$ cat src/rtl/axis_arb_pkg.sv
// axis_arb_pkg: shared types, arbitration-mode names and index helper for the frame arbiter
package axis_arb_pkg;

    typedef enum logic {IDLE, ACTIVE} arb_state_t;

    localparam string ARB_PRIORITY    = "PRIORITY";
    localparam string ARB_ROUND_ROBIN = "ROUND_ROBIN";

    function automatic logic [3:0] onehot_to_idx(input logic [15:0] oh);
        onehot_to_idx = '0;
        for (int i = 0; i < 16; i++)
            if (oh[i]) onehot_to_idx = onehot_to_idx | 4'(i);
    endfunction

endpackage

$ cat src/rtl/axis_arb_pick.sv
// axis_arb_pick: masked priority picker that falls back to the unmasked request vector
module axis_arb_pick
    import axis_arb_pkg::*;
#(
    parameter  int PORTS = 4,
    localparam int SEL_W = $clog2(PORTS)
) (
    input  logic [PORTS-1:0] request,
    input  logic [PORTS-1:0] mask,
    input  logic             lsb_high,
    output logic [PORTS-1:0] pick,
    output logic [SEL_W-1:0] index
);

    logic [PORTS-1:0] masked;
    logic [PORTS-1:0] src;
    logic [3:0]       idx;

    assign masked = request & mask;
    assign src    = masked != '0 ? masked : request;

    // later iterations overwrite earlier ones, so the loop ends on the highest-priority bit
    always_comb begin
        pick = '0;
        for (int i = 0; i < PORTS; i++) begin
            if (!lsb_high && src[i]) pick = PORTS'(1) << i;
            if (lsb_high && src[PORTS-1-i]) pick = PORTS'(1) << (PORTS - 1 - i);
        end
    end

    assign idx   = onehot_to_idx(16'(pick));
    assign index = idx[SEL_W-1:0];

endmodule

$ cat src/rtl/axis_frame_arb_ctrl.sv
// axis_frame_arb_ctrl: frame-aware arbiter driving a shared AXI-Stream mux, with stall watchdog
module axis_frame_arb_ctrl
    import axis_arb_pkg::*;
#(
    parameter  int    PORTS        = 4,
    parameter  string ARB_TYPE     = "ROUND_ROBIN",
    parameter  string LSB_PRIORITY = "HIGH",
    parameter  int    TIMEOUT      = 256,
    localparam int    SEL_W        = $clog2(PORTS)
) (
    input  logic             clk,
    input  logic             rst,
    input  logic [PORTS-1:0] request,
    input  logic             out_tvalid,
    input  logic             out_tready,
    input  logic             out_tlast,
    output logic             enable,
    output logic [SEL_W-1:0] select,
    output logic [PORTS-1:0] grant,
    output logic             grant_valid,
    output logic             timeout_err,
    output logic [15:0]      frame_cnt
);

    localparam bit RR       = ARB_TYPE == ARB_ROUND_ROBIN;
    localparam bit LSB_HIGH = LSB_PRIORITY == "HIGH";
    localparam int WD_W     = $clog2(TIMEOUT + 2);

    arb_state_t       state;
    logic [SEL_W-1:0] last_idx;
    logic [SEL_W-1:0] pick_idx;
    logic [PORTS-1:0] mask;
    logic [PORTS-1:0] pick;
    logic [WD_W-1:0]  wd_cnt;
    logic             beat;
    logic             eof;
    logic             expire;

    assign beat        = out_tvalid & out_tready;
    assign eof         = beat & out_tlast;
    assign expire      = TIMEOUT != 0 && !beat && wd_cnt == WD_W'(TIMEOUT - 1);
    assign grant_valid = enable;

    // round-robin mask keeps only ports strictly past the last winner in search order
    always_comb begin
        mask = '0;
        for (int i = 0; i < PORTS; i++)
            mask[i] = RR && (LSB_HIGH ? i > int'(last_idx) : i < int'(last_idx));
    end

    axis_arb_pick #(.PORTS(PORTS)) u_pick (
        .request  (request),
        .mask     (mask),
        .lsb_high (LSB_HIGH),
        .pick     (pick),
        .index    (pick_idx)
    );

    always_ff @(posedge clk) begin
        timeout_err <= 1'b0;
        if (rst) begin
            state     <= IDLE;
            enable    <= 1'b0;
            select    <= '0;
            grant     <= '0;
            frame_cnt <= '0;
            wd_cnt    <= '0;
            last_idx  <= LSB_HIGH ? SEL_W'(PORTS - 1) : '0;
        end else if (state == IDLE) begin
            if (request != '0) begin
                state    <= ACTIVE;
                enable   <= 1'b1;
                grant    <= pick;
                select   <= pick_idx;
                last_idx <= pick_idx;
                wd_cnt   <= '0;
            end
        end else if (eof || expire) begin
            state       <= IDLE;
            enable      <= 1'b0;
            grant       <= '0;
            select      <= '0;
            frame_cnt   <= frame_cnt + 16'(eof);
            timeout_err <= !eof;
        end else begin
            wd_cnt <= beat ? '0 : wd_cnt + 1'b1;
        end
    end

endmodule

$ cat config.mk
export PLATFORM = ihp-sg13g2
export DESIGN_NAME = axis_frame_arb_ctrl
export DESIGN_NICKNAME = d
export VERILOG_FILES = /design/src/rtl/axis_arb_pkg.sv /design/src/rtl/axis_arb_pick.sv /design/src/rtl/axis_frame_arb_ctrl.sv
export SDC_FILE = /design/constraint.sdc
export NUM_CORES = 1
export LEC_CHECK = 0
export CAP_MARGIN = 40
export CELL_PAD_IN_SITES_DETAIL_PLACEMENT = 1
export CELL_PAD_IN_SITES_GLOBAL_PLACEMENT = 1
export CORE_ASPECT_RATIO = 2
export CORE_MARGIN = 17
export CORE_UTILIZATION = 43
export CTS_BUF_LIST = sg13g2_buf_4
export DETAILED_ROUTE_END_ITERATION = 12
export DONT_BUFFER_PORTS = 1
export GPL_TIMING_DRIVEN = 0
export PLACE_DENSITY = 0.74
export SKIP_CTS_REPAIR_TIMING = 1
export SLEW_MARGIN = 5
export SYNTH_ARGS = -nofsm -noshare
export SYNTH_HDL_FRONTEND = slang
export SYNTH_SLANG_ARGS = --single-unit
$ cat constraint.sdc
create_clock -name clk -period 1.6 [get_ports clk]
set_clock_uncertainty 0.05 [all_clocks]
set_input_delay 0.32 -clock clk [delete_from_list [all_inputs] [get_ports clk]]
set_output_delay 0.32 -clock clk [all_outputs]
set_load 0.01 [all_outputs]
==> results by group, run 1 <==
Placed design
  – Dpl ws: -0.1077 ns
  – Dpl cell area: 0.003992 mm2
  – IO Port Bufs: 0
  – HPWL Detailed: 5849 um
  – Placed insts: 274
  – Routability cong.: 0.4914

Routing
  – Routed Metal3 length: 2396 um
  – Antenna Nets Post-Route: 0
  – Iter 0 DRT Violations: 100
  – # DRC: 0
  – DRT Wirelength: 7330 um
  – DR WL Metal4: 451 um
  – Vias: 1,735
  – DR top layer: Metal4
  – WL/cell: 25.28 um
  – Vias per cell: 5.983
  – Routed length on Metal2: 4482 um
  – Pre-antenna DRT Iters: 4

Cells and area
  – Layout fillers: 601
  – Layout cell share with drive strength beyond 1: 0.07586
  – # diodes: 0
  – Nets: 297
  – P&R area growth vs syn: 14.29%
  – Non-Filler Instances: 290
  – Core Util, Final: 0.5020
  – Fin area: 0.004180 mm2

Timing
  – Rel. slew slack: 0.8855
  – Final Hold Fails: 0
  – Max-fanout violation count: 0
  – Final Worst Setup Slack: 0.1462 ns
  – Slew @ Worst Pin: 0.2872 ns
  – Max-slew violations: 0
  – Min Tclk post-route: 1.454 ns
  – Fin crit share: 0.9086
  – Setup-failing EPs final: 0
  – RSZ-0062 raised after global routing: false
  – Fmax: 687.9 MHz

Power and ir drop
  – Max VDD drop: 3.281 mV
  – PD cells: 430.1 mW/mm2
  – Static leakage: 242.5 nW
  – Final Total Pwr: 1.798 mW

Floorplan
  – Initial Util: 0.4392
  – Io pins: 34
  – Total die area: 0.01631 mm2
  – Die W: 99.22 um
  – Die Ht: 164.4 um
  – Tapcells: 0
  – CORE AREA: 0.008328 mm2
  – Row cnt: 34

Global route
  – Pin count of the biggest net entering global routing: 9
  – Overflow after GRT: 0
  – Vias in the first global route: 1,697
  – Initial antenna violation count: 0
  – GRT Resource Usage Total: 0.06723
  – Global-route wire length before repair: 11,470 um

Synthesis
  – Gate count of the mapped netlist: 228
  – Seq/Total Area, Yosys: 0.4822
  – Synth unique cells: 30
  – Post-synth top flop: dfrbpq_1
  – Flops & latches, synth: 36
  – Yosys warns: 1
  – Syn Area/Cell: 16.04 um2
  – Cell Area, Synth: 0.003658 mm2

Critical path
  – Startpoint class of the critical path: input pin
  – Crit. End Element: register
  – Crit path DAT: 1.50 ns
  – CP Max Fanout: 8
  – Crit Path Class: input pin to register
  – CP required: 1.65 ns

Clock tree
  – Num Clock Sinks: 36
  – Clk root buf: buf_4
  – Clock Path Buffers: 2
  – Register clock-pin slew on the reported worst setup and hold paths: 0.04 ns
  – CTS H-tree lvls: 3
  – CTS tree: built
  – CTS buffer count: 9
  – Clock latency on the worst-skew pair: 0.22 ns

Hold path
  – Hold WC Path Type: input pin to register

Outcome
  – Outcome: finished clean

Flow run
  – Max cap viols: 0
through the flow:
stage | TNS (ns) | hold WS, ns
2_1_floorplan | 0 | 0.2091
3_3_place_gp | 0 | 0.2185
3_5_place_dp | -1.032 | 0.2354
4_1_cts | -0.2459 | 0.1571
5_1_grt | 0 | 0.1487
6_report | 0 | 0.1665
kinds of logic after synthesis:
group,synth area share
other,0.001984
and+or+nand+nor,0.2386
xor gates and xnor gates,0.03968
DFF,0.4822
AOI/OAI and AO/OA,0.1657
buffers and inverters,0.05704
muxes,0.01488
worst paths after layout:
path / from / endpoint / slack, ns / depth (start not counted)
worst max-delay path: rst / frame_cnt[6]$_SDFFE_PP0P_ / 0.15 / 8
worst min-delay path: request[0] / grant[0]$_SDFFE_PP0P_ / 0.17 / 2
worst max register to register: state$_SDFF_PP0_ / wd_cnt[3]$_SDFFE_PP0P_ / 0.15 / 9
worst min register to register: wd_cnt[8]$_SDFFE_PP0P_ / wd_cnt[8]$_SDFFE_PP0P_ / 0.25 / 2
cells in the mapped netlist (5+ instances only):
library cell / number / area [um2]
dfrbpq_1: 36 / 1764
inv_1: 19 / 103.4
nor2_1: 18 / 130.6
o21ai_1: 15 / 136.1
nand2_1: 14 / 101.6
a21o_1: 13 / 165.1
a21oi_1: 12 / 108.9
a221oi_1: 12 / 174.2
nand3_1: 11 / 99.79
buf_1: 10 / 72.58
nor2b_1: 10 / 90.72
nand4_1: 8 / 87.09
xor2_1: 7 / 101.6
nand2b_1: 5 / 45.36
layer usage:
metal	up-vias	track usage
Metal5	-	0
Metal4	0	0.006509
Metal3	46	0.07271
Metal2	770	0.2059
Metal1	919	-
layout make-up:
cell class                      instances  area [um2]  share of cell area
Sequential cell                        36        1764              0.4219
Multi-Input combinational cell        159        1678              0.4015
Tie cell                               36       261.3             0.06250
Clock buffer                            9       130.6             0.03125
Timing Repair Buffer                   14       116.1             0.02778
Buffer                                 13       105.2             0.02517
Inverter                               19       103.4             0.02474
Clock inverter                          4       21.77            0.005208
worst max-delay path: stages:
cell	delay (ns)
buf_1	0.13
buf_1	0.12
buf_1	0.17
buf_1	0.16
buf_1	0.21
buf_1	0.14
buf_1	0.18
nor2_1	0.07
where the power goes:
part	switching [mW]	internal [mW]
Clock	0.213	0.213
Combinational	0.0759	0.0435
Sequential	0.0145	1.24
cell usage in the layout, fill, tap and decap left out, drive strengths merged, types with 12 or more instances in the layout:
cell type and n:
a21oi 12, nand2 14, inv 23, o21ai 15
buf 36, tiehi 36, dfrbpq 36, a21o 13
a221oi 12, nor2 18
state kept, by name, summed over array words and instances, names as in the netlist:
register     count
select           2
wd_cnt           9
grant            4
last_idx         2
frame_cnt       16
enable           1
state            1
timeout_err      1
Note: power is estimated with default switching activity, not from simulation.
==> run 2: changes to the inputs <==
--- a/config.mk
+++ b/config.mk
@@ -16,6 +16,8 @@
 export DONT_BUFFER_PORTS = 1
 export GPL_TIMING_DRIVEN = 0
 export PLACE_DENSITY = 0.74
+export RECOVER_POWER = 25
+export REMOVE_ABC_BUFFERS = 1
 export SKIP_CTS_REPAIR_TIMING = 1
 export SLEW_MARGIN = 5
 export SYNTH_ARGS = -nofsm -noshare
==> run 2 against run 1 <==
Cell count shrank 4.5%. Clock-buffer cell count is the same. Power shrank 0.53%. Sequential power is essentially flat. Sequential share of layout area grew 1.0 points. Non-clock buffer count shrank 13. Via count shrank 3.2%. Setup slack lost 0.080 ns. Core utilization shrank 1.2 points. Largest power group unchanged. Routed wire length grew 0.76%. Critical path type is now register to register. Combinational power shrank 16%.
==> results by group, run 2 (synthesis results as in run 1) <==
Clock tree
  – Register clock-pin slew on the reported worst setup and hold paths: 0.04 ns (about the same)
  – Clock latency on the worst-skew pair: 0.23 ns (about the same)
  – CTS buffer count: 9 (unchanged)
  – CTS H-tree lvls: 3 (unchanged)
  – Clock Path Buffers: 2 (unchanged)
  – Num Clock Sinks: 36 (unchanged)
  – CTS tree: built
  – Clk root buf: buf_4

Placed design
  – IO Port Bufs: 0 (unchanged)
  – Dpl cell area: 0.003865 mm2 (-3.2%)
  – HPWL Detailed: 5679 um (-2.9%)
  – Routability cong.: 0.5006 (+1.9%)
  – Placed insts: 258 (-5.8%)

Timing
  – Fin crit share: 0.9583 (+0.04973)
  – Fmax: 652.2 MHz (-5.2%)
  – Min Tclk post-route: 1.533 ns (+0.07956 ns)
  – Final Hold Fails: 0 (unchanged)
  – Setup-failing EPs final: 0 (unchanged)
  – Rel. slew slack: 0.8712 (-0.01422)
  – Max-fanout violation count: 0 (unchanged)
  – Slew @ Worst Pin: 0.3229 ns (+0.03566 ns)
  – Max-slew violations: 0 (unchanged)

Routing
  – Vias: 1,679 (-3.2%)
  – Iter 0 DRT Violations: 83 (-17%)
  – Antenna Nets Post-Route: 0 (unchanged)
  – Pre-antenna DRT Iters: 4 (unchanged)
  – WL/cell: 26.66 um (+5.5%)
  – DRT Wirelength: 7386 um (+0.76%)
  – Vias per cell: 6.061 (+1.3%)
  – Routed length on Metal2: 4647 um (+3.7%)
  – DR WL Metal4: 221 um (-51%)
  – # DRC: 0 (unchanged)
  – Routed Metal3 length: 2517 um (+5.1%)

Critical path
  – Crit Path Class: register to register
  – Critical path's top delay family: simple AND/OR/NAND/NOR gates
  – CP required: 1.66 ns (about the same)
  – Reg2reg path depth: 6 (-3)
  – Startpoint class of the critical path: register
  – Crit path DAT: 1.60 ns (+0.10 ns)
  – Slowest library cell on the worst path: nor4_1
  – Buf/Inv on CP: 2 (-5)
  – Worst r2r src: state$_SDFF_PP0_
  – CP Max Fanout: 8 (unchanged)
  – Critical-path cell list: buf_2 > and4_2 > buf_4 > nand3_1 > nor4_1 > mux2_1
  – Worst reg2reg path endpoint: frame_cnt[15]$_SDFFE_PP0P_
  – Crit path capture: frame_cnt[15]$_SDFFE_PP0P_
  – Slowest stage delay, CP: 0.25 ns (+0.04 ns)
  – Register-to-Register Setup Slack: 0.07 ns (-0.08 ns)
  – WP depth: 6 (-2)
  – CP Launch Point: state$_SDFF_PP0_
  – Crit. End Element: register

Power and ir drop
  – Final Total Pwr: 1.788 mW (-0.53%)
  – Pint: 1.487 mW (-0.49%)
  – Switching Fraction: 0.1682 (-0.0003361)
  – Static leakage: 252.4 nW (+4.1%)
  – Comb power frac: 0.056 (-0.010)
  – Seq pwr share: 0.701 (+0.005)
  – Clock power share: 0.243 (+0.006)
  – PD cells: 438.1 mW/mm2 (+1.9%)
  – Max VDD drop: 2.129 mV (-35%)
  – P_sw: 0.3009 mW (-0.73%)

Cells and area
  – Largest regs: frame_cnt (16), wd_cnt (9), grant (4)
  – # diodes: 0 (unchanged)
  – P&R area growth vs syn: 11.61%
  – Nets: 284 (-4.4%)
  – Layout fillers: 591 (-1.7%)
  – Multi-input gate area: 0.001680 mm2 (+0.11%)
  – Most frequent cells in the layout: 36 x dfrbpq_1, 36 x tiehi, 23 x inv_1
  – Largest reg by FF count: frame_cnt
  – Register area: 0.001764 mm2 (unchanged)
  – Non-Filler Instances: 277 (-4.5%)
  – Fin area: 0.004082 mm2 (-2.3%)
  – Core Util, Final: 0.4902 (-0.01176)
  – Largest register FFs: 16 (unchanged)
  – Layout cell share with drive strength beyond 1: 0.07220 (-0.003660)

Global route
  – Vias in the first global route: 1,624 (-4.3%)
  – GRT Resource Usage Total: 0.06827 (+0.001040)
  – Global-route wire length before repair: 11,580 um (+0.94%)
  – Initial antenna violation count: 0 (unchanged)
  – Overflow after GRT: 0 (unchanged)
  – Pin count of the biggest net entering global routing: 35 (+26)

Floorplan
  – CORE AREA: 0.008328 mm2 (unchanged)
  – Initial Util: 0.4392 (unchanged)
  – Die W: 99.22 um (unchanged)
  – Row cnt: 34 (unchanged)
  – Tapcells: 0 (unchanged)
  – Total die area: 0.01631 mm2 (unchanged)
  – Die Ht: 164.4 um (unchanged)
  – Io pins: 34 (unchanged)

Hold path
  – Hold Crit Depth: 1 (-1)
  – Hold WC Path Type: input pin to register

Outcome
  – Outcome: finished clean

Flow run
  – Max cap viols: 0 (unchanged)
[run 2: worst min-delay path by stage]
stage                     slack (ns)                   endpoint                   start
final                            0.1  frame_cnt[4]$_SDFFE_PP0P_                     rst
after global routing            0.08  frame_cnt[4]$_SDFFE_PP0P_                     rst
after CTS                       0.09  frame_cnt[4]$_SDFFE_PP0P_                     rst
after global placement          0.23     wd_cnt[8]$_SDFFE_PP0P_  wd_cnt[8]$_SDFFE_PP0P_
after detailed placement        0.24     wd_cnt[8]$_SDFFE_PP0P_  wd_cnt[8]$_SDFFE_PP0P_
after floorplan                 0.21     wd_cnt[8]$_SDFFE_PP0P_  wd_cnt[8]$_SDFFE_PP0P_
[run 2: through the flow]
| stage | hold WS, ns | setup TNS (ns) | setup slack [ns] |
|---|---|---|---|
| 2_1_floorplan | 0.2091 | 0 | 0.1748 |
| 3_3_place_gp | 0.2270 | -0.4393 | -0.07348 |
| 3_5_place_dp | 0.2385 | -0.9914 | -0.2621 |
| 4_1_cts | 0.08873 | -1.110 | -0.2882 |
| 5_1_grt | 0.07547 | -0.08929 | -0.05557 |
| 6_report | 0.09608 | 0 | 0.06664 |
[run 2: layout make-up]
| class | count | area share |
|---|---|---|
| repair buffers | 14 | 0.02978 |
| flip-flops and latches | 36 | 0.4320 |
| tie cells | 36 | 0.06400 |
| clock inverters | 4 | 0.005333 |
| inverters | 19 | 0.02533 |
| clock buffers | 9 | 0.03200 |
| multi-input cells | 159 | 0.4116 |
[run 2: layer usage]
metal	track usage	part of all wire	vias up
Metal1	-	-	891
Metal2	0.2098	0.63	745
Metal3	0.07754	0.34	43
Metal4	0.001183	0.030	0
Metal5	0	0	-
[run 2: power by group through the flow]
stage,clock [mW],sequential (mW),combinational (mW)
floorplan,0,1.27,0.0679
global placement,0,1.27,0.0842
detailed placement,0,1.27,0.0955
CTS,0.449,1.25,0.0957
global route,0.485,1.26,0.113
finish,0.434,1.25,0.0998
==> run 3: changes to the inputs <==
--- a/config.mk
+++ b/config.mk
@@ -5,6 +5,7 @@
 export SDC_FILE = /design/constraint.sdc
 export NUM_CORES = 1
 export LEC_CHECK = 0
+export BUFFER_PORTS_ARGS = -buffer_cell sg13g2_buf_1
 export CAP_MARGIN = 40
 export CELL_PAD_IN_SITES_DETAIL_PLACEMENT = 1
 export CELL_PAD_IN_SITES_GLOBAL_PLACEMENT = 1
@@ -13,9 +14,8 @@
 export CORE_UTILIZATION = 43
 export CTS_BUF_LIST = sg13g2_buf_4
 export DETAILED_ROUTE_END_ITERATION = 12
-export DONT_BUFFER_PORTS = 1
 export GPL_TIMING_DRIVEN = 0
-export PLACE_DENSITY = 0.74
+export PLACE_DENSITY = 0.8
 export RECOVER_POWER = 25
 export REMOVE_ABC_BUFFERS = 1
 export SKIP_CTS_REPAIR_TIMING = 1
@@ -23,3 +23,4 @@
 export SYNTH_ARGS = -nofsm -noshare
 export SYNTH_HDL_FRONTEND = slang
 export SYNTH_SLANG_ARGS = --single-unit
+export TNS_END_PERCENT = 20
==> run 3 against run 2 <==
Clock power hardly changed. Register-to-register slack better by 0.02 ns. Routed wire length is 2.5% lower. Setup slack better by 0.022 ns. Largest cell class unchanged. Largest power group unchanged.
==> results by group, run 3 (synthesis results as in run 1) <==
Timing
  – Worst hold slack: 0.2543 ns (+0.1582 ns)
  – Slew @ Worst Pin: 0.3080 ns (-0.01485 ns)
  – Final Hold Fails: 0 (unchanged)
  – Max-fanout violation count: 0 (unchanged)
  – Rel. slew slack: 0.8772 (+0.005922)
  – Max-slew violations: 0 (unchanged)
  – Fin crit share: 0.9443 (-0.01400)
  – RSZ-0062 raised after global routing: true
  – Fmax: 661.8 MHz (+1.5%)
  – Total negative slack: 0 ns (unchanged)
  – Setup-failing EPs final: 0 (unchanged)
  – Min Tclk post-route: 1.511 ns (-0.02240 ns)

Cells and area
  – Layout cell share with drive strength beyond 1: 0.06070 (-0.01150)
  – Non-Filler Instances: 313 (+13%)
  – Nets: 320 (+13%)
  – # diodes: 0 (unchanged)
  – Largest regs: frame_cnt (16), wd_cnt (9), grant (4)
  – P&R area growth vs syn: 18.55%
  – Most common cell after layout, fill and taps aside: buf_1
  – Most frequent cells in the layout: 45 x buf_1, 36 x dfrbpq_1, 36 x tiehi
  – Largest register FFs: 16 (unchanged)
  – Largest reg by FF count: frame_cnt

Floorplan
  – Io pins: 34 (unchanged)
  – Die W: 99.22 um (unchanged)
  – Total die area: 0.01631 mm2 (unchanged)
  – CORE AREA: 0.008328 mm2 (unchanged)
  – Die Ht: 164.4 um (unchanged)
  – Initial Util: 0.4392 (unchanged)
  – Row cnt: 34 (unchanged)
  – Tapcells: 0 (unchanged)

Clock tree
  – Num Clock Sinks: 36 (unchanged)
  – CTS H-tree lvls: 3 (unchanged)
  – CTS tree: built
  – Clk root buf: buf_4
  – CTS buffer count: 9 (unchanged)
  – Clock latency on the worst-skew pair: 0.22 ns (about the same)
  – Register clock-pin slew on the reported worst setup and hold paths: 0.05 ns (about the same)
  – Clock Path Buffers: 2 (unchanged)

Hold path
  – Hold WC Path Type: register to register
  – Hold Crit Depth: 2 (+1)

Outcome
  – Outcome: finished clean

Critical path
  – Buf/Inv on CP: 2 (unchanged)
  – Critical-path cell list: and4_1 > buf_1 > buf_2 > nand3_1 > nor4_1 > mux2_1
  – Slowest library cell on the worst path: nor4_1
  – Crit path DAT: 1.56 ns (-0.04 ns)
  – Critical path's top delay family: simple AND/OR/NAND/NOR gates
  – Startpoint class of the critical path: register
  – Crit Path Class: register to register
  – WP depth: 6 (unchanged)
  – CP required: 1.65 ns (about the same)
  – CP Max Fanout: 8 (unchanged)
  – Crit. End Element: register
  – Slowest stage delay, CP: 0.28 ns (+0.03 ns)
  – Reg2reg path depth: 6 (unchanged)

Flow run
  – Max cap viols: 0 (unchanged)

Power and ir drop
  – Max VDD drop: 2.450 mV (+15%)
  – Pint: 1.496 mW (+0.56%)
  – Seq pwr share: 0.688 (-0.013)
  – PD cells: 418.4 mW/mm2 (-4.5%)
  – Comb power frac: 0.071 (+0.015)
  – Switching Fraction: 0.1755 (+0.007225)
  – Static leakage: 228.5 nW (-9.5%)
  – P_sw: 0.3183 mW (+5.8%)
  – Clock power share: 0.241 (-0.002)

Routing
  – Vias per cell: 5.687 (-6.2%)
  – # DRC: 0 (unchanged)
  – Antenna Nets Post-Route: 0 (unchanged)
  – DR WL Metal4: 149 um (-33%)
  – WL/cell: 23.00 um (-14%)
  – Vias: 1,780 (+6.0%)
  – Pre-antenna DRT Iters: 4 (unchanged)
  – DRT Wirelength: 7200 um (-2.5%)
  – Routed length on Metal2: 4645 um (about the same)
  – Iter 0 DRT Violations: 93 (+12%)
  – Routed Metal3 length: 2405 um (-4.4%)

Global route
  – Pin count of the biggest net entering global routing: 9 (-74%)
  – Initial antenna violation count: 0 (unchanged)
  – Vias in the first global route: 1,812 (+12%)
  – Global-route wire length before repair: 11,480 um (-0.80%)
  – Overflow after GRT: 0 (unchanged)
  – GRT Resource Usage Total: 0.06521 (-0.003056)

Placed design
  – Placed insts: 297 (+15%)
  – Routability cong.: 0.4878 (-2.6%)
  – IO Port Bufs: 33 (+33)
  – HPWL Detailed: 5678 um (about the same)
-- run 3: path summary, 6_finish.rpt --
check	slack, ns	start	endpoint
min reg2reg	0.25	wd_cnt[8]$_SDFFE_PP0P_	wd_cnt[8]$_SDFFE_PP0P_
max	0.09	state$_SDFF_PP0_	frame_cnt[15]$_SDFFE_PP0P_
max reg2reg	0.09	state$_SDFF_PP0_	frame_cnt[15]$_SDFFE_PP0P_
min	0.25	wd_cnt[8]$_SDFFE_PP0P_	wd_cnt[8]$_SDFFE_PP0P_
-- run 3: routing by layer --
| metal | global-route usage | share of wire | vias to the layer above |
|---|---|---|---|
| Metal1 | - | - | 960 |
| Metal5 | 0 | 0 | - |
| Metal3 | 0.07662 | 0.33 | 27 |
| Metal4 | 0 | 0.021 | 0 |
| Metal2 | 0.1982 | 0.65 | 793 |
-- run 3: per-stage QoR --
stage / cell area [um2] / power [mW] / worst slack [ns] / util
after global routing: 4336 / 1.879 / 0.001774 / 0.5207
after CTS: 4300 / 1.829 / -0.1738 / 0.5163
after floorplan: 3807 / 1.334 / 0.1748 / -
after global placement: 4046 / 1.379 / -0.1626 / 0.4858
after detailed placement: 4148 / 1.391 / -0.3345 / 0.4980
final: 4336 / 1.814 / 0.08904 / 0.5207
-- run 3: power groups by stage --
stage,registers [mW],logic (mW),clock network (mW)
3_3_place_gp,1.27,0.112,0
3_5_place_dp,1.26,0.127,0
6_report,1.25,0.129,0.437
4_1_cts,1.25,0.128,0.453
5_1_grt,1.25,0.147,0.483
2_1_floorplan,1.27,0.0679,0
-- run 3: cell type report --
| type | instances | area, um2 |
|---|---|---|
| Fill cell | 613 | 3992 |
| Multi-Input combinational cell | 159 | 1678 |
| Inverter | 19 | 103.4 |
| Timing Repair Buffer | 50 | 377.4 |
| Sequential cell | 36 | 1764 |
| Clock inverter | 4 | 21.77 |
| Tie cell | 36 | 261.3 |
| Clock buffer | 9 | 130.6 |
-- run 3: worst reg2reg max path: cells and delay by family (launching register included) --
kind	cells	stage delay (ns)
and+or+nand+nor	3	0.60
buffers and inverters	2	0.30
DFF	1	0.22
muxes	1	0.22
